**src/rtl/button_debounce_if.sv**
```systemverilog
// Push-button conditioner port bundle: raw active-low button in, clean level,
// one-cycle event pulses and a running press count out.
interface button_debounce_if;
    logic       BTN_N;
    logic       BTN_LEVEL;
    logic       PRESS_PULSE;
    logic       RELEASE_PULSE;
    logic       LONG_PULSE;
    logic [7:0] PRESS_COUNT;

    // Driver of the raw button / consumer of the conditioned outputs
    modport master (
        output BTN_N,
        input  BTN_LEVEL, PRESS_PULSE, RELEASE_PULSE, LONG_PULSE, PRESS_COUNT
    );

    // The debouncer itself
    modport slave (
        input  BTN_N,
        output BTN_LEVEL, PRESS_PULSE, RELEASE_PULSE, LONG_PULSE, PRESS_COUNT
    );
endinterface

```
**src/rtl/button_debounce.sv**
```systemverilog
// Push-button conditioner: synchronises the raw active-low button into the
// CLK50 domain, accepts a press or release only after the synchronised level
// has been stable for DEBOUNCE_CYCLES, and emits a clean level, one-cycle
// press/release/long-press pulses and a wrapping 8-bit press count.
module button_debounce #(
    parameter int unsigned DEBOUNCE_CYCLES = 1_000_000,
    parameter int unsigned LONG_CYCLES     = 50_000_000,
    parameter int unsigned SYNC_STAGES     = 2
) (
    input  logic             CLK50,
    input  logic             RST,
    button_debounce_if.slave btn
);

    localparam logic [31:0] DEB_LAST  = 32'(DEBOUNCE_CYCLES - 1);
    localparam logic [31:0] LONG_LAST = 32'(LONG_CYCLES - 1);

    typedef enum logic [1:0] {
        IDLE,
        PRESS_WAIT,
        PRESSED,
        RELEASE_WAIT
    } state_t;

    logic [SYNC_STAGES-1:0] sync_q;
    logic                   s;

    state_t      state_q, state_d;
    logic [31:0] dcnt_q, dcnt_d;
    logic [31:0] hcnt_q, hcnt_d;
    logic        long_done_q, long_done_d;
    logic        level_q, level_d;
    logic        press_q, press_d;
    logic        release_q, release_d;
    logic        long_q, long_d;
    logic [7:0]  count_q, count_d;

    // Synchroniser: shift the inverted (active-high) button through the chain
    always_ff @(posedge CLK50 or negedge RST) begin
        // NOTE: clocked state uses non-blocking assignments so every flop
        // samples the pre-edge values, regardless of statement order.
        if (!RST) begin
            sync_q <= '0;
        end else begin
            sync_q <= {sync_q[SYNC_STAGES-2:0], ~btn.BTN_N};
        end
    end

    assign s = sync_q[SYNC_STAGES-1];

    // State, counters and registered outputs
    always_ff @(posedge CLK50 or negedge RST) begin
        if (!RST) begin
            state_q     <= IDLE;
            dcnt_q      <= '0;
            hcnt_q      <= '0;
            long_done_q <= 1'b0;
            level_q     <= 1'b0;
            press_q     <= 1'b0;
            release_q   <= 1'b0;
            long_q      <= 1'b0;
            count_q     <= '0;
        end else begin
            state_q     <= state_d;
            dcnt_q      <= dcnt_d;
            hcnt_q      <= hcnt_d;
            long_done_q <= long_done_d;
            level_q     <= level_d;
            press_q     <= press_d;
            release_q   <= release_d;
            long_q      <= long_d;
            count_q     <= count_d;
        end
    end

    // Next-state logic: debounce windows, hold timing and event pulses
    always_comb begin
        // NOTE: every variable gets a default first, so no path through the
        // case below can leave one unassigned and infer a latch.
        state_d     = state_q;
        dcnt_d      = dcnt_q;
        hcnt_d      = hcnt_q;
        long_done_d = long_done_q;
        level_d     = level_q;
        count_d     = count_q;
        press_d     = 1'b0;
        release_d   = 1'b0;
        long_d      = 1'b0;

        case (state_q)
            IDLE: begin
                if (s) begin
                    state_d = PRESS_WAIT;
                    dcnt_d  = '0;
                end
            end
            PRESS_WAIT: begin
                if (!s) begin
                    state_d = IDLE;
                end else if (dcnt_q == DEB_LAST) begin
                    state_d     = PRESSED;
                    press_d     = 1'b1;
                    level_d     = 1'b1;
                    count_d     = count_q + 8'd1;
                    hcnt_d      = '0;
                    long_done_d = 1'b0;
                end else begin
                    dcnt_d = dcnt_q + 32'd1;
                end
            end
            PRESSED: begin
                if (!s) begin
                    // hcnt is frozen while a possible release is being qualified
                    state_d = RELEASE_WAIT;
                    dcnt_d  = '0;
                end else if (!long_done_q) begin
                    if (hcnt_q == LONG_LAST) begin
                        long_d      = 1'b1;
                        long_done_d = 1'b1;
                    end else begin
                        hcnt_d = hcnt_q + 32'd1;
                    end
                end
            end
            RELEASE_WAIT: begin
                if (s) begin
                    // Bounce while held: resume the same press, no new event
                    state_d = PRESSED;
                end else if (dcnt_q == DEB_LAST) begin
                    state_d   = IDLE;
                    release_d = 1'b1;
                    level_d   = 1'b0;
                end else begin
                    dcnt_d = dcnt_q + 32'd1;
                end
            end
            default: begin
                state_d = IDLE;
            end
        endcase
    end

    assign btn.BTN_LEVEL     = level_q;
    assign btn.PRESS_PULSE   = press_q;
    assign btn.RELEASE_PULSE = release_q;
    assign btn.LONG_PULSE    = long_q;
    assign btn.PRESS_COUNT   = count_q;

endmodule

```
**src/flat_wrapper.sv**
```systemverilog
// flat-port wrapper written by rule: the top's interface ports become plain ports
module button_debounce_flat 
#(
    parameter int unsigned DEBOUNCE_CYCLES = 1_000_000,
    parameter int unsigned LONG_CYCLES     = 50_000_000,
    parameter int unsigned SYNC_STAGES     = 2
)
  (CLK50, RST, btn_BTN_N, btn_BTN_LEVEL, btn_PRESS_PULSE, btn_RELEASE_PULSE, btn_LONG_PULSE, btn_PRESS_COUNT);
  button_debounce_if btn_i ();
  input  logic CLK50;
  input  logic RST;
  input wire logic [$bits(btn_i.BTN_N)-1:0] btn_BTN_N;
  output wire logic [$bits(btn_i.BTN_LEVEL)-1:0] btn_BTN_LEVEL;
  output wire logic [$bits(btn_i.PRESS_PULSE)-1:0] btn_PRESS_PULSE;
  output wire logic [$bits(btn_i.RELEASE_PULSE)-1:0] btn_RELEASE_PULSE;
  output wire logic [$bits(btn_i.LONG_PULSE)-1:0] btn_LONG_PULSE;
  output wire logic [$bits(btn_i.PRESS_COUNT)-1:0] btn_PRESS_COUNT;
  assign btn_i.BTN_N = btn_BTN_N;
  assign btn_BTN_LEVEL = btn_i.BTN_LEVEL;
  assign btn_PRESS_PULSE = btn_i.PRESS_PULSE;
  assign btn_RELEASE_PULSE = btn_i.RELEASE_PULSE;
  assign btn_LONG_PULSE = btn_i.LONG_PULSE;
  assign btn_PRESS_COUNT = btn_i.PRESS_COUNT;
  button_debounce #(.DEBOUNCE_CYCLES(DEBOUNCE_CYCLES), .LONG_CYCLES(LONG_CYCLES), .SYNC_STAGES(SYNC_STAGES)) u_core (.CLK50(CLK50), .RST(RST), .btn(btn_i));
endmodule
```
**config.mk**
```make
export PLATFORM = ihp-sg13g2
export DESIGN_NAME = button_debounce_flat
export DESIGN_NICKNAME = d
export VERILOG_FILES = /design/src/rtl/button_debounce_if.sv /design/src/rtl/button_debounce.sv /design/src/flat_wrapper.sv
export SDC_FILE = /design/constraint.sdc
export NUM_CORES = 1
export LEC_CHECK = 0
export ABC_AREA = 1
export CORE_AREA = 22 22 131 134
export CTS_BUF_LIST = sg13g2_buf_4 sg13g2_buf_8
export CTS_CLUSTER_SIZE = 5
export DETAILED_ROUTE_END_ITERATION = 8
export DIE_AREA = 0 0 153 156
export DONT_BUFFER_PORTS = 1
export PLACE_DENSITY = 0.81
export SLEW_MARGIN = 10
export SYNTH_ARGS = -nofsm -noshare
export SYNTH_HDL_FRONTEND = slang
export SYNTH_SLANG_ARGS = --single-unit
```
**constraint.sdc**
```tcl
create_clock -name CLK50 -period 1.9 [get_ports CLK50]
set_input_delay 0.475 -clock CLK50 [delete_from_list [all_inputs] [get_ports CLK50]]
set_output_delay 0.475 -clock CLK50 [all_outputs]
set_load 0.03 [all_outputs]
```
==> impl_metrics.toml, run 1 <==
[yosys]
synth_top_cell_area_share_pct = 54.8
synth-seq-cells = 81
syn_nets = 478
synthCells = 475
yosysMostFrequentCell = "inv_1"
ys_types = 28
synth_warnings = 1
avgSynthCellArea_um2 = 15.2
synthTopCellsByArea = "dfrbpq_1 55%, nor2_1 6.7%, inv_1 6.2%, nand2_1 5.9%, nor3_1 3.4%"
yosys_most_used_dff = "dfrbpq_1"
yosys.area.top_type = "dfrbpq_1"
netlist_top_cells_count = "82 x inv_1, 81 x dfrbpq_1, 67 x nor2_1"
syn_area_um2 = 7240
yosysSeqAreaShare_pct = 54.8

[setup_path]
rr_worst_depth = 16
crit_required_ns = 2.12
path_class = "flip-flop to flip-flop"
critPathMaxFanout = 5
setup.worst_path.start_class = "flip-flop"
end_kind = "flip-flop"
critical_path_arrival_ns = 2.03

[die]
initial_core_util_pct = 60.8
placementRows = 29
die_x_um = 153
io_pins = 15
chipHeight_um = 156
dieArea_um2 = 23900
coreArea_um2 = 11900
num_tap_cells = 0

[min_path]
hold_path_class = "primary input to flip-flop"
hold-path-cell-count = 1

[detailed_routing]
ant_nets = 0
dr.pass1.iters = 4
wl_per_cell_um = 20.8
drt-initial-drc-count = 176
wl_um = 11500
vias = 3358
routed_via_density = 6.08
drc = 0

[placed_design]
portBuffers = 0
post-place-ws_ns = 0.0244
routabilityCongestion = 0.476
dpl.hpwl_um = 8040
dp.cells = 497

[timing]
max-slew-margin-rel_pct = 88.5
fin_crit_sh_pct = 95.7
fmax_mhz = 550
slew_violations = 0
whs_ns = 0.193
worst_pin_slew_ns = 0.289
drv_fanout = 1
finalHoldViolations = 0
period_needed_ns = 1.82
finalWorstSetupSlack_ns = 0.0825
rsz0062_at_grt = "true"
skew_ns = 0.00290
finalSetupViolCount = 0

[grt]
grt_pass1_wl_um = 18400
grt_pass1_vias = 3151
gr-total-overflow = 0
grt_max_degree = 82
antenna_found_initial = 0
grt_usage_pct = 6.67

[finish]
fill_cells = 537
antenna_cells = 0
nets = 542
drive_gt1_share_pct = 13.8
fin_cells = 552
syn2layout_area_growth_pct = 12.3

[cts]
htree_levels = 4
ctsHoldBuffers = 0
cts_tree = "done"
clkTransAtPathRegs_ns = 0.03
clk_path_buf_depth = 2
cts.sinks = 81
root_buffer = "buf_4"
cts_inserted_buffers = 17
clk_latency_ns = 0.33

[power]
ir_drop_uv = 11800
power_density_nw_per_um2 = 430
p_leak_nw = 282

[outcome]
status = "finished with violations"
violations = "fanout limit"

[flow_run]
drv_cap = 0
layout make-up:
type	count	area, µm²	area share, %
clock inverter	15	81.6	1.01
multi-input combinational	305	2820	34.7
timing repair buffer	49	374	4.60
inverter	85	475	5.85
sequential	81	3980	49.1
clock buffer	17	392	4.82
power by group:
group          switching [mW]  internal, mW  total (mW)
Combinational          0.0253        0.0156      0.0409
Sequential             0.0104          2.33        2.34
Clock                   0.452         0.658        1.11
per-stage QoR:
stage	utilization (%)	power [mW]	TNS [ns]	instance area, µm²
3_3_place_gp	62.2	2.40	0	7400
5_1_grt	68.3	3.59	-0.176	8120
3_5_place_dp	62.2	2.40	0	7400
4_1_cts	66.2	3.51	0	7870
6_report	68.3	3.49	0	8120
2_1_floorplan	-	2.39	0	7240
registers in the layout, summed over array words and instances (netlist names):
| signal | count |
|---|---|
| u_core.hcnt_q | 32 |
| u_core.btn.LONG_PULSE | 1 |
| u_core.sync_q | 2 |
| u_core.btn.PRESS_COUNT | 8 |
| u_core.long_done_q | 1 |
| u_core.btn.RELEASE_PULSE | 1 |
| u_core.dcnt_q | 32 |
| u_core.btn.BTN_LEVEL | 1 |
| u_core.btn.PRESS_PULSE | 1 |
| u_core.state_q | 2 |
timing repair:
item,CTS,global route
setup buffers,0,23
gates resized for setup,0,29
endpoints found under the setup margin,0,29
worst max-delay path, stage by stage, from the launching register on:
cell and delay, ns:
dfrbpq_1 0.19, nand2_2 0.05, inv_1 0.04, nand2_2 0.05
inv_1 0.04, nand3_1 0.06, nor2b_2 0.06, nor2_2 0.11
buf_1 0.11, buf_1 0.07, nand4_1 0.19, nor3_2 0.12
nand3_1 0.09, buf_2 0.11, nor4_2 0.19, nand3_1 0.12
nor2b_1 0.10
worst paths after layout:
path / startpoint / to / slack (ns)
worst max-delay path: u_core.dcnt_q[4] / u_core.dcnt_q[31] / 0.08
worst min-delay path: btn_BTN_N / u_core.sync_q[0] / 0.19
worst max register to register: u_core.dcnt_q[4] / u_core.dcnt_q[31] / 0.08
worst min register to register: u_core.sync_q[0] / u_core.sync_q[1] / 0.20
max in group asynchronous: RST / u_core.hcnt_q[30] / 1.57
min in group asynchronous: RST / u_core.dcnt_q[29] / 0.25
layer usage:
metal / up-vias / global-route usage (%) / routed length [µm]
Metal5: - / 0 / 0
Metal4: 0 / 0.118 / 593
Metal3: 102 / 9.44 / 4560
Metal2: 1515 / 18.4 / 6340
Metal1: 1741 / - / -
cells in the final DEF, fill, tap and decap left out, types with 5 or more instances in the layout:
cell      instances
buf_2             6
nand3_1          25
nor2b_1           7
dfrbpq_2          9
nor3_1           26
inv_1            93
nor3_2           10
nor2_2           12
a22oi_1           5
dfrbpq_1         72
nand4_1          11
inv_2             7
nand2_2          10
nand2_1          54
nor2_1           63
buf_1            42
o21ai_1          25
xnor2_1           6
a21oi_1          24
buf_8            16
cell families after synthesis:
family                 after synthesis  synth area share, %
AO/OA/AOI/OAI                       59                 7.80
XOR/XNOR                             9                 1.81
buffers and inverters               89                 6.90
flip-flops                          81                 54.8
AND/OR/NAND/NOR                    237                 28.7
Note: power is estimated with default switching activity, not from simulation.
==> inputs of run 2 (changes only) <==
--- a/config.mk
+++ b/config.mk
@@ -6,11 +6,11 @@
 export NUM_CORES = 1
 export LEC_CHECK = 0
 export ABC_AREA = 1
-export CORE_AREA = 22 22 131 134
+export CORE_AREA = 18 18 127 130
 export CTS_BUF_LIST = sg13g2_buf_4 sg13g2_buf_8
 export CTS_CLUSTER_SIZE = 5
 export DETAILED_ROUTE_END_ITERATION = 8
-export DIE_AREA = 0 0 153 156
+export DIE_AREA = 0 0 145 148
 export DONT_BUFFER_PORTS = 1
 export PLACE_DENSITY = 0.81
 export SLEW_MARGIN = 10
==> run 2 against run 1 <==
  * The run still ends with fanout limit unresolved
  * Count of clock-buffer cells in the layout unchanged
  * Utilization about the same
  * Register-to-register slack got worse by 0.06 ns
  * Global-route usage increased by 0.86 points
  * Design area about the same
==> impl_metrics.toml, run 2 (synthesis results as in run 1) <==
[setup_path]
r2r-start = "u_core.hcnt_q[0]"
critical_path_arrival_ns = 2.09
crit_end = "u_core.hcnt_q[30]"
end_kind = "flip-flop"
setup.worst_path.start_class = "flip-flop"
regToRegSetupSlack_ns = 0.02
critPathLaunch = "u_core.hcnt_q[0]"
cp_num_cells = 14
slowest_delay_ns = 0.20
crit_family = "simple AND/OR/NAND/NOR gates"
r2r-end = "u_core.hcnt_q[30]"
crit_buf_inv = 3
critPathMaxFanout = 4
crit_required_ns = 2.11
cp_slowest_cell = "nand4_1"
rr_worst_depth = 14
path_class = "flip-flop to flip-flop"
worstPathCellList = "nand2_2 -> inv_2 -> nand2_2 -> nor2_2 -> nand4_1 -> nor3_2 -> nand4_1 -> nor3_2 -> nand4_1 -> buf_2 -> nor3_2 -> buf_1 -> a21oi_1 -> a21oi_1"

[cts]
cts_inserted_buffers = 17
cts_tree = "done"
clk_path_buf_depth = 2
root_buffer = "buf_4"
clk_latency_ns = 0.34
ctsHoldBuffers = 0
clkTransAtPathRegs_ns = 0.03
htree_levels = 4
cts.sinks = 81

[timing]
max-slew-margin-rel_pct = 89.0
slew_violations = 0
worst_pin_slew_ns = 0.275
skew_ns = 0.00658
fin_crit_sh_pct = 99.0
fmax_mhz = 532
rsz0062_at_grt = "true"
finalSetupViolCount = 0
finalHoldViolations = 0
whs_ns = 0.190
finalWorstSetupSlack_ns = 0.0187
tns_ns = 0
period_needed_ns = 1.88
drv_fanout = 1

[grt]
grt_pass1_wl_um = 18700
gr-total-overflow = 0
grt_usage_pct = 7.54
grt_max_degree = 82
grt_pass1_vias = 3150
antenna_found_initial = 0

[die]
placementRows = 29
num_tap_cells = 0
die_x_um = 145
coreArea_um2 = 11900
initial_core_util_pct = 60.8
dieArea_um2 = 21500
io_pins = 15
chipHeight_um = 148

[detailed_routing]
ant_nets = 0
wl_per_cell_um = 21.1
wl_metal2_um = 6510
drc = 0
wl_um = 11600
dr_wl_metal4_um = 565
drt-initial-drc-count = 291
vias = 3346
wl_metal3_um = 4560
routed_via_density = 6.06
dr.pass1.iters = 4

[finish]
nets = 542
syn2layout_area_growth_pct = 12.3
drive_gt1_share_pct = 13.2
fill_cells = 557
antenna_cells = 0
layout_commonest_cell = "inv_1"
fin_area_um2 = 8130
final_cell_mix = "94 x inv_1, 73 x dfrbpq_1, 64 x nor2_1"

[power]
ir_drop_uv = 3520
p_leak_nw = 277
power_density_nw_per_um2 = 431
power_mw = 3.51

[placed_design]
post-place-ws_ns = -0.0286
dpl.hpwl_um = 8040
routabilityCongestion = 0.465
placed_cell_area_um2 = 7380
portBuffers = 0

[outcome]
violations = "fanout limit"
status = "finished with violations"

[flow_run]
drv_cap = 0

[min_path]
hold_path_class = "primary input to flip-flop"
==> run 2: changes by cell type in the layout (fill, tap and decap cells not counted), moves of 2 or more <==
cell | previous run | this run
buf_1 | 42 | 44
buf_2 | 6 | 2
buf_4 | 2 | 4
nand2_1 | 54 | 52
nand2_2 | 10 | 12
==> run 2: through the flow <==
step / util (%) / instances
3_3_place_gp: 62.1 / 495
2_1_floorplan: - / 475
4_1_cts: 66.1 / 527
6_report: 68.4 / 552
5_1_grt: 68.4 / 552
3_5_place_dp: 62.1 / 495
==> run 2: worst min path at each step <==
stage	from	to	slack (ns)	depth (start not counted)
2_1_floorplan	u_core.sync_q[0]	u_core.sync_q[1]	0.18	0
3_5_place_dp	u_core.sync_q[0]	u_core.sync_q[1]	0.18	0
4_1_cts	btn_BTN_N	u_core.sync_q[0]	0.18	1
6_report	btn_BTN_N	u_core.sync_q[0]	0.19	1
5_1_grt	btn_BTN_N	u_core.sync_q[0]	0.15	1
3_3_place_gp	u_core.sync_q[0]	u_core.sync_q[1]	0.19	0
==> run 2: area by class of cell <==
type	instances	area (µm²)	share of cell area, %
multi-input cells	305	2820	34.7
clock buffers	17	392	4.82
clock inverters	15	81.6	1.00
repair buffers	49	381	4.69
inverters	85	474	5.83
flip-flops and latches	81	3980	49.0
==> run 2: where the power goes <==
part,total (mW),internal [mW],switching (mW)
sequential,2.35,2.34,0.0105
clock,1.12,0.659,0.461
combinational,0.0394,0.0144,0.0250
==> run 2: worst register-to-register path: cells and delay by family, from the launching register on <==
| family | cells | stage delay (ns) |
|---|---|---|
| DFF | 1 | 0.19 |
| buffers and inverters | 3 | 0.26 |
| and+or+nand+nor | 9 | 1.15 |
| AOI/OAI and AO/OA | 2 | 0.14 |
==> run 2: timing repair <==
action                                  in CTS  in global routing
endpoints found under the setup margin       1                 37
pin swaps                                    0                 14
gates resized for setup                      1                 27
setup buffers                                0                 25
==> run 2: layer usage <==
| layer | up-vias | part of all wire, % | GRT usage (%) |
|---|---|---|---|
| Metal2 | 1491 | 56 | 21.6 |
| Metal1 | 1743 | - | - |
| Metal3 | 112 | 39 | 10.2 |
| Metal4 | 0 | 4.9 | 0 |
| Metal5 | - | 0 | 0 |
==> inputs of run 3 (changes only) <==
--- a/config.mk
+++ b/config.mk
@@ -6,13 +6,13 @@
 export NUM_CORES = 1
 export LEC_CHECK = 0
 export ABC_AREA = 1
-export CORE_AREA = 18 18 127 130
+export CORE_AREA = 18 18 132 135
 export CTS_BUF_LIST = sg13g2_buf_4 sg13g2_buf_8
 export CTS_CLUSTER_SIZE = 5
 export DETAILED_ROUTE_END_ITERATION = 8
-export DIE_AREA = 0 0 145 148
+export DIE_AREA = 0 0 150 153
 export DONT_BUFFER_PORTS = 1
-export PLACE_DENSITY = 0.81
+export PLACE_DENSITY = 0.78
 export SLEW_MARGIN = 10
 export SYNTH_ARGS = -nofsm -noshare
 export SYNTH_HDL_FRONTEND = slang
==> constraint.sdc (replaced) <==
create_clock -name CLK50 -period 1.6 [get_ports CLK50]
set_input_delay 0.4 -clock CLK50 [delete_from_list [all_inputs] [get_ports CLK50]]
set_output_delay 0.4 -clock CLK50 [all_outputs]
set_load 0.03 [all_outputs]
==> run 3 against run 2 <==
  * The run ends with fanout limit, setup timing unresolved
  * Via count rose by 18%
  * Clock power rose by 21%
  * Combinational power rose by 71%
  * Clock skew rose by 0.00087 ns
  * Utilization rose by 4.3 points
  * Cell count rose by 21%
  * Maximum frequency rose by 0.77%
  * Die area rose by 6.9%
  * Non-clock buffer count rose by 116
  * Critical path depth rose by 4
  * Power rose by 20%
  * Worst setup slack got worse by 0.29 ns
  * Largest power group unchanged
==> impl_metrics.toml, run 3 (synthesis results as in run 1) <==
[finish]
fin_util_pct = 72.7
final_cell_mix = "135 x buf_1, 79 x inv_1, 72 x dfrbpq_1"
layout_commonest_cell = "buf_1"
nets = 658
fill_cells = 524
antenna_cells = 0
syn2layout_area_growth_pct = 29.6
multi_input_area_um2 = 3080
drive_gt1_share_pct = 25.3
regArea_um2 = 3980

[power]
ir_drop_uv = 5520
power_density_nw_per_um2 = 448
p_leak_nw = 290

[detailed_routing]
vias = 3959
dr_wl_metal4_um = 1160
wl_um = 14700
wl_metal3_um = 5220
ant_nets = 0
drt-initial-drc-count = 345
wl_per_cell_um = 22.0
dr.pass1.iters = 4
wl_metal2_um = 8300
drc = 0
routed_via_density = 5.93

[cts]
clk_latency_ns = 0.34
ctsHoldBuffers = 0
cts_tree = "done"
cts_inserted_buffers = 17
clkTransAtPathRegs_ns = 0.04
clk_path_buf_depth = 2
cts.sinks = 81
root_buffer = "buf_4"
htree_levels = 4

[grt]
grt_usage_pct = 8.61
gr-total-overflow = 0
antenna_found_initial = 0
grt_pass1_wl_um = 22900
grt_pass1_vias = 3824
grt_max_degree = 82

[timing]
rsz0062_at_grt = "true"
fmax_mhz = 536
whs_ns = 0.117
tns_ns = -2.77
finalHoldViolations = 0
period_needed_ns = 1.87
skew_ns = 0.00745
finalWorstSetupSlack_ns = -0.267
finalSetupViolCount = 38
drv_fanout = 1
fin_crit_sh_pct = 117
slew_violations = 0
worst_pin_slew_ns = 0.235
max-slew-margin-rel_pct = 90.6

[placed_design]
dpl.hpwl_um = 9140
routabilityCongestion = 0.459
portBuffers = 0

[setup_path]
path_class = "flip-flop to flip-flop"
crit_required_ns = 1.82
critPathMaxFanout = 4
end_kind = "flip-flop"
critical_path_arrival_ns = 2.09
setup.worst_path.start_class = "flip-flop"

[die]
placementRows = 30
initial_core_util_pct = 56.1
coreArea_um2 = 12900
io_pins = 15
die_x_um = 150
num_tap_cells = 0
chipHeight_um = 153
dieArea_um2 = 23000

[min_path]
hold_path_class = "primary input to flip-flop"

[outcome]
violations = "fanout limit, setup timing"
status = "finished with violations"

[flow_run]
drv_cap = 0
-- run 3: changes by cell type in the layout (fill, tap and decap cells not counted), moves of 9 or more --
cell,change
buf_1,+91
nor3_2,+9
nand2_2,+12
inv_2,+14
a21oi_1,-10
buf_2,+20
nor2_1,-22
a21oi_2,+10
nor2_2,+22
nor3_1,-9
nand2_1,-12
inv_1,-15
-- run 3: routing by layer --
metal | vias up | global-route usage (%) | part of all wire (%)
Metal4 | 0 | 0.760 | 7.9
Metal2 | 1786 | 23.3 | 57
Metal3 | 196 | 11.6 | 36
Metal1 | 1977 | - | -
Metal5 | - | 0 | 0
-- run 3: worst paths after layout --
check                            startpoint                        end  slack [ns]  depth (start not counted)
max in group asynchronous               RST           u_core.hcnt_q[4]        1.38                          0
min in group asynchronous               RST  u_core.btn.PRESS_COUNT[5]        0.17                          0
setup reg to reg           u_core.dcnt_q[5]          u_core.dcnt_q[30]       -0.27                         18
hold / removal                    btn_BTN_N           u_core.sync_q[0]        0.12                          1
setup / recovery           u_core.dcnt_q[5]          u_core.dcnt_q[30]       -0.27                         18
hold reg to reg            u_core.sync_q[0]           u_core.sync_q[1]        0.19                          0
-- run 3: final cells by class --
class / count / area share, %
sequential: 81 / 42.5
multi-input combinational: 305 / 32.9
timing repair buffer: 165 / 14.2
inverter: 85 / 5.38
clock buffer: 17 / 4.18
clock inverter: 15 / 0.871
-- run 3: power by group --
part | switching [mW] | internal, mW | total, mW
clock | 0.566 | 0.782 | 1.35
sequential | 0.0116 | 2.77 | 2.78
combinational | 0.0402 | 0.0269 | 0.0672
total | 0.618 | 3.58 | 4.20
-- run 3: what timing repair did --
item | 4_1_cts | 5_1_grt
setup buffers | 39 | 34
pin swaps | 12 | 33
setup endpoints to repair | 40 | 64
resized for setup | 23 | 97
-- run 3: worst max-delay path: stages (launching register included) --
cell and delay (ns):
dfrbpq_2 0.19, nand2_2 0.06, nor2_2 0.08, nand2_2 0.09, nor2_2 0.08, nand4_1 0.10
buf_2 0.12, nor3_2 0.11, nand4_1 0.11, buf_2 0.11, nor3_2 0.08, nand3_1 0.10
buf_4 0.11, nor4_2 0.11, buf_2 0.13, inv_2 0.03, nor2_2 0.06, nor2_2 0.04
nor2_2 0.04
-- run 3: through the flow --
stage	instances	total power [mW]	setup slack [ns]	instance area [µm²]
6_report	668	4.20	-0.267	9380
5_1_grt	668	4.32	-0.402	9380
4_1_cts	649	4.21	-0.117	8850
3_5_place_dp	578	2.87	-0.172	8010
3_3_place_gp	578	2.86	-0.127	8010
2_1_floorplan	475	2.84	-0.0835	7240
